File: config.mk
export PLATFORM = ihp-sg13g2
export DESIGN_NAME = mem_port_arbiter_flat
export DESIGN_NICKNAME = d
export VERILOG_FILES = /design/src/rtl/mem_port_arbiter_if.sv /design/src/rtl/mem_port_arbiter.sv /design/src/flat_wrapper.sv
export SDC_FILE = /design/constraint.sdc
export NUM_CORES = 1
export LEC_CHECK = 0
export ABC_CLOCK_PERIOD_IN_PS = 1100
export BUFFER_PORTS_ARGS = -buffer_cell sg13g2_buf_2
export CAP_MARGIN = 20
export CELL_PAD_IN_SITES_DETAIL_PLACEMENT = 0
export CELL_PAD_IN_SITES_GLOBAL_PLACEMENT = 1
export CORE_MARGIN = 30
export CORE_UTILIZATION = 15
export CTS_CLUSTER_SIZE = 5
export DETAILED_ROUTE_END_ITERATION = 6
export PLACE_DENSITY = 0.88
export SYNTH_ARGS = -nofsm -noshare
export SYNTH_HDL_FRONTEND = slang
export SYNTH_SLANG_ARGS = --single-unit
File: constraint.sdc
create_clock -name i_clk -period 1.1 [get_ports i_clk]
set_input_delay 0.22 -clock i_clk [delete_from_list [all_inputs] [get_ports i_clk]]
set_output_delay 0.22 -clock i_clk [all_outputs]
set_load 0.01 [all_outputs]
File: src/rtl/mem_port_arbiter_if.sv
// Bundle between the fetch/load-store requesters, the shared memory and the arbiter.
// The arbiter takes the slave view; the requester/memory environment takes the master view.
interface mem_port_if #(
    parameter int ADDR_W = 32,
    parameter int DATA_W = 32
);
    logic                  if_req;
    logic [ADDR_W-1:0]     if_addr;
    logic                  if_gnt;
    logic                  if_rvalid;
    logic [DATA_W-1:0]     if_rdata;
    logic                  flush_if;
    logic                  ls_req;
    logic                  ls_wren;
    logic [ADDR_W-1:0]     ls_addr;
    logic [DATA_W-1:0]     ls_wdata;
    logic [DATA_W/8-1:0]   ls_bmask;
    logic                  ls_gnt;
    logic                  ls_rvalid;
    logic [DATA_W-1:0]     ls_rdata;
    logic                  mem_req;
    logic                  mem_wren;
    logic [ADDR_W-1:0]     mem_addr;
    logic [DATA_W-1:0]     mem_wdata;
    logic [DATA_W/8-1:0]   mem_bmask;
    logic [DATA_W-1:0]     mem_rdata;
    logic                  stall_if;
    logic                  stall_ls;

    modport slave (
        input  if_req, if_addr, flush_if,
        input  ls_req, ls_wren, ls_addr, ls_wdata, ls_bmask,
        input  mem_rdata,
        output if_gnt, if_rvalid, if_rdata,
        output ls_gnt, ls_rvalid, ls_rdata,
        output mem_req, mem_wren, mem_addr, mem_wdata, mem_bmask,
        output stall_if, stall_ls
    );

    modport master (
        output if_req, if_addr, flush_if,
        output ls_req, ls_wren, ls_addr, ls_wdata, ls_bmask,
        output mem_rdata,
        input  if_gnt, if_rvalid, if_rdata,
        input  ls_gnt, ls_rvalid, ls_rdata,
        input  mem_req, mem_wren, mem_addr, mem_wdata, mem_bmask,
        input  stall_if, stall_ls
    );
endinterface

File: src/rtl/mem_port_arbiter.sv
// Single-port fixed-latency memory shared by instruction fetch and load/store.
// state | meaning: IDLE | free, arbitrate this cycle;  BUSY | one access in flight, waiting MEM_LAT
module mem_port_arbiter #(
    parameter int ADDR_W     = 32,
    parameter int DATA_W     = 32,
    parameter int MEM_LAT    = 2,
    parameter int STARVE_MAX = 4
) (
    input  logic       i_clk,
    input  logic       i_reset,
    mem_port_if.slave  bus
);
    localparam int CNT_W = $clog2(MEM_LAT + 1);
    localparam int STK_W = $clog2(STARVE_MAX + 1);

    typedef enum logic {S_IDLE, S_BUSY} state_e;
    typedef enum logic {OWN_IF, OWN_LS} owner_e;

    state_e             state_q, state_d;
    owner_e             owner_q, owner_d;
    logic [CNT_W-1:0]   lat_cnt_q, lat_cnt_d;
    logic               killed_q, killed_d;
    logic [STK_W-1:0]   streak_q, streak_d;

    logic               if_gnt, ls_gnt, if_rvalid, ls_rvalid;
    logic               mem_req, mem_wren;
    logic [ADDR_W-1:0]  mem_addr;
    logic [DATA_W-1:0]  mem_wdata;
    logic [DATA_W/8-1:0] mem_bmask;

    always_ff @(posedge i_clk) begin
        if (i_reset) begin
            state_q   <= S_IDLE;
            owner_q   <= OWN_IF;
            lat_cnt_q <= '0;
            killed_q  <= 1'b0;
            streak_q  <= '0;
        end else begin
            state_q   <= state_d;
            owner_q   <= owner_d;
            lat_cnt_q <= lat_cnt_d;
            killed_q  <= killed_d;
            streak_q  <= streak_d;
        end
    end

    always_comb begin
        state_d   = state_q;
        owner_d   = owner_q;
        lat_cnt_d = lat_cnt_q;
        killed_d  = killed_q;
        streak_d  = streak_q;
        if_gnt    = 1'b0;
        ls_gnt    = 1'b0;
        if_rvalid = 1'b0;
        ls_rvalid = 1'b0;
        mem_req   = 1'b0;
        mem_wren  = 1'b0;
        mem_addr  = bus.ls_addr;
        mem_wdata = bus.ls_wdata;
        mem_bmask = bus.ls_bmask;

        case (state_q)
            S_IDLE: begin
                // Grants are suppressed while reset is asserted so nothing leaks out that cycle.
                if (!i_reset) begin
                    if (bus.ls_req && (!bus.if_req || streak_q != STK_W'(STARVE_MAX))) begin
                        ls_gnt    = 1'b1;
                        mem_req   = 1'b1;
                        mem_wren  = bus.ls_wren;
                        owner_d   = OWN_LS;
                        state_d   = S_BUSY;
                        lat_cnt_d = CNT_W'(1);
                        killed_d  = 1'b0;
                        if (!bus.if_req)
                            streak_d = '0;
                        else if (streak_q != STK_W'(STARVE_MAX))
                            streak_d = streak_q + STK_W'(1);
                    end else if (bus.if_req) begin
                        if_gnt    = 1'b1;
                        mem_req   = 1'b1;
                        mem_addr  = bus.if_addr;
                        mem_wdata = '0;
                        mem_bmask = '0;
                        owner_d   = OWN_IF;
                        state_d   = S_BUSY;
                        lat_cnt_d = CNT_W'(1);
                        killed_d  = 1'b0;
                        streak_d  = '0;
                    end
                end
            end
            S_BUSY: begin
                if (owner_q == OWN_IF && bus.flush_if)
                    killed_d = 1'b1;
                if (lat_cnt_q == CNT_W'(MEM_LAT)) begin
                    state_d   = S_IDLE;
                    lat_cnt_d = '0;
                    if (owner_q == OWN_LS)
                        ls_rvalid = !i_reset;
                    else
                        if_rvalid = !i_reset && !killed_q && !bus.flush_if;
                end else begin
                    lat_cnt_d = lat_cnt_q + CNT_W'(1);
                end
            end
            default: state_d = S_IDLE;
        endcase
    end

    assign bus.if_gnt    = if_gnt;
    assign bus.ls_gnt    = ls_gnt;
    assign bus.if_rvalid = if_rvalid;
    assign bus.ls_rvalid = ls_rvalid;
    assign bus.if_rdata  = bus.mem_rdata;
    assign bus.ls_rdata  = bus.mem_rdata;
    assign bus.mem_req   = mem_req;
    assign bus.mem_wren  = mem_wren;
    assign bus.mem_addr  = mem_addr;
    assign bus.mem_wdata = mem_wdata;
    assign bus.mem_bmask = mem_bmask;
    assign bus.stall_if  = bus.if_req & ~if_rvalid;
    assign bus.stall_ls  = bus.ls_req & ~ls_rvalid;
endmodule
File: src/flat_wrapper.sv
// flat-port wrapper written by rule: the top's interface ports become plain ports
module mem_port_arbiter_flat 
#(
    parameter int ADDR_W     = 32,
    parameter int DATA_W     = 32,
    parameter int MEM_LAT    = 2,
    parameter int STARVE_MAX = 4
)
  (i_clk, i_reset, bus_if_req, bus_if_addr, bus_flush_if, bus_ls_req, bus_ls_wren, bus_ls_addr, bus_ls_wdata, bus_ls_bmask, bus_mem_rdata, bus_if_gnt, bus_if_rvalid, bus_if_rdata, bus_ls_gnt, bus_ls_rvalid, bus_ls_rdata, bus_mem_req, bus_mem_wren, bus_mem_addr, bus_mem_wdata, bus_mem_bmask, bus_stall_if, bus_stall_ls);
  mem_port_if #(.ADDR_W(ADDR_W), .DATA_W(DATA_W)) bus_i ();
  input  logic i_clk;
  input  logic i_reset;
  input wire logic [$bits(bus_i.if_req)-1:0] bus_if_req;
  input wire logic [$bits(bus_i.if_addr)-1:0] bus_if_addr;
  input wire logic [$bits(bus_i.flush_if)-1:0] bus_flush_if;
  input wire logic [$bits(bus_i.ls_req)-1:0] bus_ls_req;
  input wire logic [$bits(bus_i.ls_wren)-1:0] bus_ls_wren;
  input wire logic [$bits(bus_i.ls_addr)-1:0] bus_ls_addr;
  input wire logic [$bits(bus_i.ls_wdata)-1:0] bus_ls_wdata;
  input wire logic [$bits(bus_i.ls_bmask)-1:0] bus_ls_bmask;
  input wire logic [$bits(bus_i.mem_rdata)-1:0] bus_mem_rdata;
  output wire logic [$bits(bus_i.if_gnt)-1:0] bus_if_gnt;
  output wire logic [$bits(bus_i.if_rvalid)-1:0] bus_if_rvalid;
  output wire logic [$bits(bus_i.if_rdata)-1:0] bus_if_rdata;
  output wire logic [$bits(bus_i.ls_gnt)-1:0] bus_ls_gnt;
  output wire logic [$bits(bus_i.ls_rvalid)-1:0] bus_ls_rvalid;
  output wire logic [$bits(bus_i.ls_rdata)-1:0] bus_ls_rdata;
  output wire logic [$bits(bus_i.mem_req)-1:0] bus_mem_req;
  output wire logic [$bits(bus_i.mem_wren)-1:0] bus_mem_wren;
  output wire logic [$bits(bus_i.mem_addr)-1:0] bus_mem_addr;
  output wire logic [$bits(bus_i.mem_wdata)-1:0] bus_mem_wdata;
  output wire logic [$bits(bus_i.mem_bmask)-1:0] bus_mem_bmask;
  output wire logic [$bits(bus_i.stall_if)-1:0] bus_stall_if;
  output wire logic [$bits(bus_i.stall_ls)-1:0] bus_stall_ls;
  assign bus_i.if_req = bus_if_req;
  assign bus_i.if_addr = bus_if_addr;
  assign bus_i.flush_if = bus_flush_if;
  assign bus_i.ls_req = bus_ls_req;
  assign bus_i.ls_wren = bus_ls_wren;
  assign bus_i.ls_addr = bus_ls_addr;
  assign bus_i.ls_wdata = bus_ls_wdata;
  assign bus_i.ls_bmask = bus_ls_bmask;
  assign bus_i.mem_rdata = bus_mem_rdata;
  assign bus_if_gnt = bus_i.if_gnt;
  assign bus_if_rvalid = bus_i.if_rvalid;
  assign bus_if_rdata = bus_i.if_rdata;
  assign bus_ls_gnt = bus_i.ls_gnt;
  assign bus_ls_rvalid = bus_i.ls_rvalid;
  assign bus_ls_rdata = bus_i.ls_rdata;
  assign bus_mem_req = bus_i.mem_req;
  assign bus_mem_wren = bus_i.mem_wren;
  assign bus_mem_addr = bus_i.mem_addr;
  assign bus_mem_wdata = bus_i.mem_wdata;
  assign bus_mem_bmask = bus_i.mem_bmask;
  assign bus_stall_if = bus_i.stall_if;
  assign bus_stall_ls = bus_i.stall_ls;
  mem_port_arbiter #(.ADDR_W(ADDR_W), .DATA_W(DATA_W), .MEM_LAT(MEM_LAT), .STARVE_MAX(STARVE_MAX)) u_core (.i_clk(i_clk), .i_reset(i_reset), .bus(bus_i));
endmodule
==> metrics, run 1 <==
status=complete, but fails checks; failing checks=negative setup slack; post-DR wirelength/cell=33.2 um; Yosys cell types=24; tap cells=0; Die ar.=0.0344 mm^2; Startpoint Class=flop; Syn Area/Cell=11.8 um^2; Worst slew margin=93.2%; Worst Skew=0.00418 ns; Clock Latency Late Sink=0.17 ns; setup violators final=71; Synth area leaders=mux2_1 (25%), buf_1 (20%), dfrbpq_1 (17%); fmax=706 MHz; vias per std cell=4.82; worst hold margin=0.321 ns; initial core utilization=15.2%; Post-Syn Instances=200; GRT Overall Usage=4.24%; FF+latch count, synth=8; Slew @ Worst Pin=0.171 ns; Routed WL=11.9 mm; antenna violations before repair=0; CTS tree=done; diodes inserted=0; nets@finish=497; worst setup margin=-0.316 ns; clock sinks=8; final hold violations=0; maximum capacitance violations=0; CP arrival=1.20 ns; VDD IR max=0.00595 V; crit path from=u_core.streak_q[1]; chip width=185 um; Top Ports=278; Setup CP Type=reg2out; clock slew at reported path FFs=0.04 ns; IO Port Bufs=181; Static Leak=745 nW; vias in the first global route=1853; unrepaired setup endpoints after global routing=yes; Worst R2R Setup Slack=0.14 ns; commonest non-fill, non-tap cells in the layout=buf_2 (182), and2_1 (39), mux2_1 (32); DR vias=1721; hold_sp=bus_flush_if; Seq/Total Area, Yosys=16.6%; Final min period=1.42 ns; Synth area leader=mux2_1; Final GP Congestion=0.617; CTS Buffer Depth=2; synthesized area=0.00236 mm^2; synth-to-layout area growth=75.9%; # H-tree levels=1; dpl hpwl=10.9 mm; Post-DRT Antenna Nets=0; die height=185 um; DR pass1 iterations=4; CTS Root Cell=buf_4; top cell type's share of synthesized area=24.6%; ratio of cells with drive above 1 in the final layout=58.5%; hold crit path type=in2reg; initial drt markers=108; Critical Path Sink Type=output pin; Tcrit/Tclk final=129%; pwr dens=278 mW/mm^2; Std-Cell Rows=33; maximum fanout along the worst path=8; Slew Limit Fails=0; worst reg2reg startpoint=u_core.streak_q[1]; Core Footprint=0.0156 mm^2; max-fanout violation count=0; DRC=0; largest net degree at the start of global routing=9; total grt overflow=0; Num CTS Buffers=3; utilization after layout=26.7%; commonest non-fill, non-tap cell in the layout=buf_2; WP data required=0.88 ns; fillcell total=1103; first-pass GRT wire length=15.6 mm; Yosys Warn Count=1
[cell families (layout without fill, tap and decap cells)]
kind of cell | count (synthesis) | after routing | share of synthesized area [%]
multiplexers | 32 | 32 | 24.6
AO/OA/AOI/OAI | 11 | 11 | 4.69
XOR/XNOR | 1 | 1 | 0.615
flip-flops | 8 | 8 | 16.6
buffers and inverters | 79 | 229 | 27.2
AND/OR/NAND/NOR | 68 | 68 | 26.0
other | 1 | 8 | 0.308
[area by class of cell]
cell class / count / area, um^2 / area share, %
Timing Repair Buffer: 221 / 2270 / 54.8
Multi-Input combinational cell: 112 / 1340 / 32.4
Sequential cell: 8 / 397 / 9.58
Tie cell: 8 / 58.1 / 1.40
Clock buffer: 3 / 43.5 / 1.05
Inverter: 5 / 32.7 / 0.787
[Yosys cell counts]
cell,n
buf_1,65
nand3_1,5
nand2_1,2
mux2_1,32
and2_1,39
a22oi_1,1
dfrbpq_1,8
nand2b_1,5
nand3b_1,1
nor3_1,6
o21ai_1,4
nand4_1,1
tiehi,1
or2_1,2
xor2_1,1
buf_8,3
buf_4,3
nor2_1,3
a21oi_1,4
a221oi_1,1
inv_1,5
buf_2,3
nor2b_1,4
a21o_1,1
[per-stage QoR]
step	TNS (ns)	setup WS, ns	std cells	instance area [um^2]	power, mW
floorplan	0	0.00986	207	2410	0.708
global placement	-13.72	-0.256	344	3710	0.928
CTS	-18.68	-0.290	355	4070	1.15
detailed placement	-16.00	-0.307	344	3710	0.936
finish	-20.21	-0.316	357	4150	1.16
global route	-25.71	-0.395	357	4150	1.22
[power by group]
part | internal (mW) | switching [mW] | total [mW]
Sequential | 0.415 | 0.00717 | 0.422
Combinational | 0.340 | 0.225 | 0.566
Clock | 0.0997 | 0.0674 | 0.168
[metal layers]
metal	part of all wire (%)	up-vias	wire length, um	global-route usage [%]
Metal5	0	-	0	0
Metal4	0.71	0	84	0.104
Metal3	44	24	5240	6.78
Metal2	55	800	6540	10.5
Metal1	-	897	-	-
[worst paths after layout]
kind / end / cells past startpoint
worst max-delay path: bus_mem_addr[28] / 8
worst min-delay path: u_core.killed_q / 4
worst max register to register: u_core.owner_q / 8
worst min register to register: u_core.killed_q / 2
[registers in the layout (all words and copies together), names as in the netlist]
register and flops:
u_core.lat_cnt_q 2, u_core.killed_q 1, u_core.streak_q 3, u_core.state_q 1, u_core.owner_q 1
[critical path: stages, from the launching register on]
cell and delay (ns):
dfrbpq_1 0.18, nand2b_2 0.11, o21ai_1 0.12, nand3_1 0.11
buf_4 0.11, buf_2 0.10, buf_8 0.09, mux2_1 0.13
buf_2 0.09
[what timing repair did]
action | 4_1_cts | 5_1_grt
pin swaps | 32 | 4
setup buffers | 9 | 5
gates resized for setup | 27 | 10
hold buffers | 0 | 0
setup endpoints to repair | 75 | 76
Power figures use the tool's default switching activity.
==> inputs of run 2 (changes only) <==
SKIP_CTS_REPAIR_TIMING = 1   (was default)
TNS_END_PERCENT = 20   (was default)
==> metrics, run 2 (synthesized netlist as in run 1, its figures left out) <==
total grt overflow=0 (unchanged); hold crit path type=in2reg (unchanged); Setup CP Type=reg2out (unchanged); Worst R2R Setup Slack=0.23 ns (was 0.14 ns); first-pass GRT wire length=15.3 mm (was 15.6 mm); antenna violations before repair=0 (unchanged); pwr dens=283 mW/mm^2 (was 278 mW/mm^2); reg2reg path depth=6 (was 8); initial core utilization=15.2% (unchanged); synth-to-layout area growth=71.2% (was 75.9%); hold_sp=bus_flush_if (unchanged); Post-DRT Antenna Nets=0 (unchanged); CP arrival=1.19 ns (was 1.20 ns); critical path cell sequence=nand2b_2 > o21ai_1 > nand3_1 > buf_4 > buf_2 > buf_4 > mux2_1 > buf_2 (was nand2b_2 > o21ai_1 > nand3_1 > buf_4 > buf_2 > buf_8 > mux2_1 > buf_2); max-fanout violation count=0 (unchanged); DP Area=0.00371 mm^2 (unchanged); VDD IR max=0.00604 V (was 0.00595 V); Tcrit/Tclk final=128% (was 129%); DR pass1 iterations=4 (unchanged); PnR Total Power=1.14 mW (was 1.16 mW); post-DR wirelength/cell=33.7 um (was 33.2 um); commonest non-fill, non-tap cells in the layout=buf_2 (184), and2_1 (39), mux2_1 (32) (was buf_2 (182), and2_1 (39), mux2_1 (32)); maximum capacitance violations=0 (unchanged); Switching Fraction=26.0% (about the same); Worst Skew=0.00376 ns (was 0.00418 ns); Cells on Worst Hold Path=4 (unchanged); Largest register FFs=3 (unchanged); setup violators final=71 (unchanged); largest net degree at the start of global routing=9 (unchanged); utilization after layout=25.9% (was 26.7%); IO Port Bufs=181 (unchanged); Worst path max stage delay=0.18 ns (about the same); CTS tree=done (unchanged); GRT Overall Usage=4.16% (was 4.24%); Startpoint Class=flop (unchanged); Final Non-Filler Cells=349 (was 357); Critical Path Sink Type=output pin (unchanged); slowest stage cell, crit path=dfrbpq_1 (unchanged); die height=185 um (unchanged); ratio of cells with drive above 1 in the final layout=59.0% (was 58.5%); CTS Buffer Depth=2 (unchanged); Top Ports=278 (unchanged); clock share of power=14.7% (was 14.5%); dpl cells=344 (unchanged); Slew @ Worst Pin=0.178 ns (was 0.171 ns); chip width=185 um (unchanged); DRC=0 (unchanged); P_int=0.844 mW (was 0.855 mW); clock sinks=8 (unchanged); tap cells=0 (unchanged); vias in the first global route=1792 (was 1853); unrepaired setup endpoints after global routing=yes (unchanged); status=complete, but fails checks (unchanged); Num CTS Buffers=3 (unchanged); largest registers=u_core.streak_q: 3 flops, u_core.lat_cnt_q: 2 flops (unchanged); fmax=711 MHz (was 706 MHz); total negative slack=-18.69 ns (was -20.21 ns); diodes inserted=0 (unchanged); Clock Latency Late Sink=0.17 ns (about the same); WP data required=0.88 ns (about the same); clock slew at reported path FFs=0.04 ns (about the same); CTS Root Cell=buf_4 (unchanged); worst setup margin=-0.306 ns (was -0.316 ns); nets@finish=489 (was 497); Biggest register=u_core.streak_q (unchanged); dpl hpwl=10.9 mm (unchanged); Worst slew margin=92.9% (was 93.2%); Static Leak=749 nW (was 745 nW); maximum fanout along the worst path=8 (unchanged); worst reg2reg startpoint=u_core.state_q (was u_core.streak_q[1]); failing checks=negative setup slack (unchanged); Slew Limit Fails=0 (unchanged); Hold EP=u_core.killed_q (unchanged); initial drt markers=108 (unchanged); vias per std cell=4.85 (was 4.82); Final GP Congestion=0.617 (unchanged); sequential power share=37.0% (was 36.5%); Std-Cell Rows=33 (unchanged); Core Footprint=0.0156 mm^2 (unchanged); Die ar.=0.0344 mm^2 (unchanged); design area=0.00404 mm^2 (was 0.00415 mm^2); Routed WL=11.8 mm (was 11.9 mm); commonest non-fill, non-tap cell in the layout=buf_2 (unchanged); final hold violations=0 (unchanged); # H-tree levels=1 (unchanged); DR vias=1691 (was 1721); r2r endpoint=u_core.streak_q[2] (was u_core.owner_q); combinational power share=48.3% (was 49.0%); P_sw=0.297 mW (was 0.300 mW); Final min period=1.41 ns (was 1.42 ns)
[run 2: cell count changes in the layout (fill, tap and decap cells not counted), sizes merged]
| cell | change |
|---|---|
| buf | -8 |
[run 2: cell type report]
class,count,area [um^2]
Timing Repair Buffer,213,2170
Multi-Input combinational cell,112,1340
Clock buffer,3,43.5
Sequential cell,8,397
Fill cell,1115,11500
Inverter,5,27.2
Tie cell,8,58.1
[run 2: worst max-delay path by stage]
stage | startpoint | end | slack (ns) | cells past startpoint
6_report | u_core.streak_q[1] | bus_mem_addr[28] | -0.31 | 8
3_5_place_dp | bus_if_req | bus_mem_addr[26] | -0.31 | 8
5_1_grt | u_core.streak_q[1] | bus_mem_addr[28] | -0.42 | 8
2_1_floorplan | u_core.streak_q[1] | bus_mem_wdata[12] | 0.01 | 7
4_1_cts | u_core.streak_q[1] | bus_mem_addr[21] | -0.44 | 7
3_3_place_gp | bus_if_req | bus_mem_addr[27] | -0.26 | 8
[run 2: worst max-delay path: cells and delay by family (launching register included)]
kind | cells | cell delay, ns
buffers and inverters | 4 | 0.37
AO/OA/AOI/OAI | 1 | 0.12
flip-flops | 1 | 0.18
AND/OR/NAND/NOR | 2 | 0.21
multiplexers | 1 | 0.13
[run 2: through the flow]
step | hold WS, ns | setup WS (ns)
after floorplan | 0.289 | 0.00986
after global routing | 0.329 | -0.421
after global placement | 0.311 | -0.256
after detailed placement | 0.316 | -0.307
final | 0.322 | -0.306
after CTS | 0.320 | -0.441
[run 2: layer usage]
metal	global-route usage, %	vias up	wire (um)
Metal5	0	-	0
Metal4	0.104	0	100
Metal3	6.66	22	5170
Metal2	10.3	788	6500
Metal1	-	881	-
[run 2: power groups by stage]
stage / clock network (mW) / registers (mW) / logic [mW]
after floorplan: 0 / 0.422 / 0.286
after global placement: 0 / 0.422 / 0.506
after detailed placement: 0 / 0.423 / 0.513
after CTS: 0.171 / 0.418 / 0.515
after global routing: 0.186 / 0.423 / 0.595
final: 0.168 / 0.422 / 0.551
==> inputs of run 3 (changes only) <==
GPL_TIMING_DRIVEN = 0   (was default)
==> metrics, run 3 (synthesized netlist as in run 1, its figures left out) <==
CTS Buffer Depth=2 (unchanged); fmax=643 MHz (was 711 MHz); Biggest register=u_core.streak_q (unchanged); total grt overflow=0 (unchanged); synth-to-layout area growth=118% (was 71.2%); # H-tree levels=1 (unchanged); Startpoint Class=flop (unchanged); IO Port Bufs=244 (was 181); worst reg2reg startpoint=u_core.state_q (unchanged); utilization after layout=33.1% (was 25.9%); Setup CP Type=reg2out (unchanged); Die ar.=0.0344 mm^2 (unchanged); Worst Skew=0.00218 ns (was 0.00376 ns); status=complete, but fails checks (unchanged); hold_sp=i_reset (was bus_flush_if); largest net degree at the start of global routing=9 (unchanged); pwr dens=255 mW/mm^2 (was 283 mW/mm^2); Final min period=1.55 ns (was 1.41 ns); Post-DRT Antenna Nets=0 (unchanged); VDD IR max=0.00380 V (was 0.00604 V); failing checks=negative setup slack (unchanged); initial drt markers=126 (was 108); DR vias=2140 (was 1691); worst setup margin=-0.454 ns (was -0.306 ns); clock slew at reported path FFs=0.03 ns (was 0.04 ns); Tcrit/Tclk final=141% (was 128%); tap cells=0 (unchanged); Num CTS Buffers=3 (unchanged); Reg area=396 um^2 (was 397 um^2); Core Footprint=0.0156 mm^2 (unchanged); commonest non-fill, non-tap cells in the layout=buf_2 (248), buf_1 (75), and2_1 (39) (was buf_2 (184), and2_1 (39), mux2_1 (32)); final hold violations=0 (unchanged); Clock Latency Late Sink=0.16 ns (was 0.17 ns); unrepaired setup endpoints after global routing=yes (unchanged); die height=185 um (unchanged); Std-Cell Rows=33 (unchanged); antenna violations before repair=0 (unchanged); setup violators final=70 (was 71); total negative slack=-26.26 ns (was -18.69 ns); clock sinks=8 (unchanged); Top Ports=278 (unchanged); GRT Overall Usage=5.39% (was 4.16%); first-pass GRT wire length=19.5 mm (was 15.3 mm); CTS Root Cell=buf_4 (unchanged); maximum fanout along the worst path=8 (unchanged); DR pass1 iterations=4 (unchanged); WP data required=0.88 ns (about the same); Routed WL=16.2 mm (was 11.8 mm); vias in the first global route=2061 (was 1792); Slew @ Worst Pin=0.225 ns (was 0.178 ns); post-DR wirelength/cell=34.0 um (was 33.7 um); commonest non-fill, non-tap cell in the layout=buf_2 (unchanged); ratio of cells with drive above 1 in the final layout=57.4% (was 59.0%); Worst slew margin=91.0% (was 92.9%); dpl hpwl=15.0 mm (was 10.9 mm); Critical Path Sink Type=output pin (unchanged); area of the multi-input gates=0.00134 mm^2 (about the same); chip width=185 um (unchanged); Final GP Congestion=0.622 (was 0.617); DRC=0 (unchanged); nets@finish=616 (was 489); Slew Limit Fails=0 (unchanged); Static Leak=695 nW (was 749 nW); worst slack at placement=-0.718 ns (was -0.307 ns); largest registers=u_core.streak_q: 3 flops, u_core.lat_cnt_q: 2 flops (unchanged); Largest register FFs=3 (unchanged); Final Non-Filler Cells=476 (was 349); crit path from=u_core.streak_q[1] (unchanged); CP arrival=1.33 ns (was 1.19 ns); fillcell total=1045 (was 1115); CTS tree=done (unchanged); max-fanout violation count=0 (unchanged); hold crit path type=in2reg (unchanged); PnR Total Power=1.31 mW (was 1.14 mW); dpl cells=460 (was 344); vias per std cell=4.50 (was 4.85); diodes inserted=0 (unchanged); initial core utilization=15.2% (unchanged); maximum capacitance violations=0 (unchanged)
## run 3: changes by cell type in the layout (fill, tap and decap cells not counted), sizes merged
cell,delta
buf,+127
## run 3: per-stage QoR
step,hold slack [ns],instance area (um^2)
finish,0.185,5150
global route,0.188,5150
CTS,0.183,4730
detailed placement,0.319,4690
global placement,0.314,4620
floorplan,0.289,2410
## run 3: report_power, final
part           switching [mW]  internal (mW)  total, mW
logic                   0.305          0.424      0.730
registers             0.00874          0.413      0.422
clock network          0.0612         0.0995      0.161
## run 3: area by class of cell
type                            instances  share of cell area [%]
Timing Repair Buffer                  267                    50.7
Multi-Input combinational cell        112                    26.0
Buffer                                 73                    13.1
Sequential cell                         8                    7.68
Tie cell                                8                    1.13
Clock buffer                            3                   0.846
Inverter                                5                   0.529
## run 3: layer usage
layer,up-vias,global-route usage [%],wire length [um]
Metal1,1136,-,-
Metal2,966,14.1,9310
Metal3,36,8.09,6660
Metal4,2,0,180
Metal5,-,0,25
## run 3: path summary, 6_finish.rpt
| path | to | slack [ns] | depth (start not counted) |
|---|---|---|---|
| worst max-delay path | bus_mem_addr[26] | -0.45 | 9 |
| worst min-delay path | u_core.streak_q[0] | 0.18 | 2 |
| worst max register to register | u_core.streak_q[2] | 0.24 | 5 |
| worst min register to register | u_core.killed_q | 0.33 | 2 |
## run 3: critical path, cell delays in order, from the launching register on
cell and delay (ns):
dfrbpq_2 0.19, nand2b_2 0.11, o21ai_1 0.14, nand3_1 0.14, buf_8 0.13, buf_2 0.08, buf_8 0.07, buf_8 0.08
mux2_1 0.13, buf_2 0.09
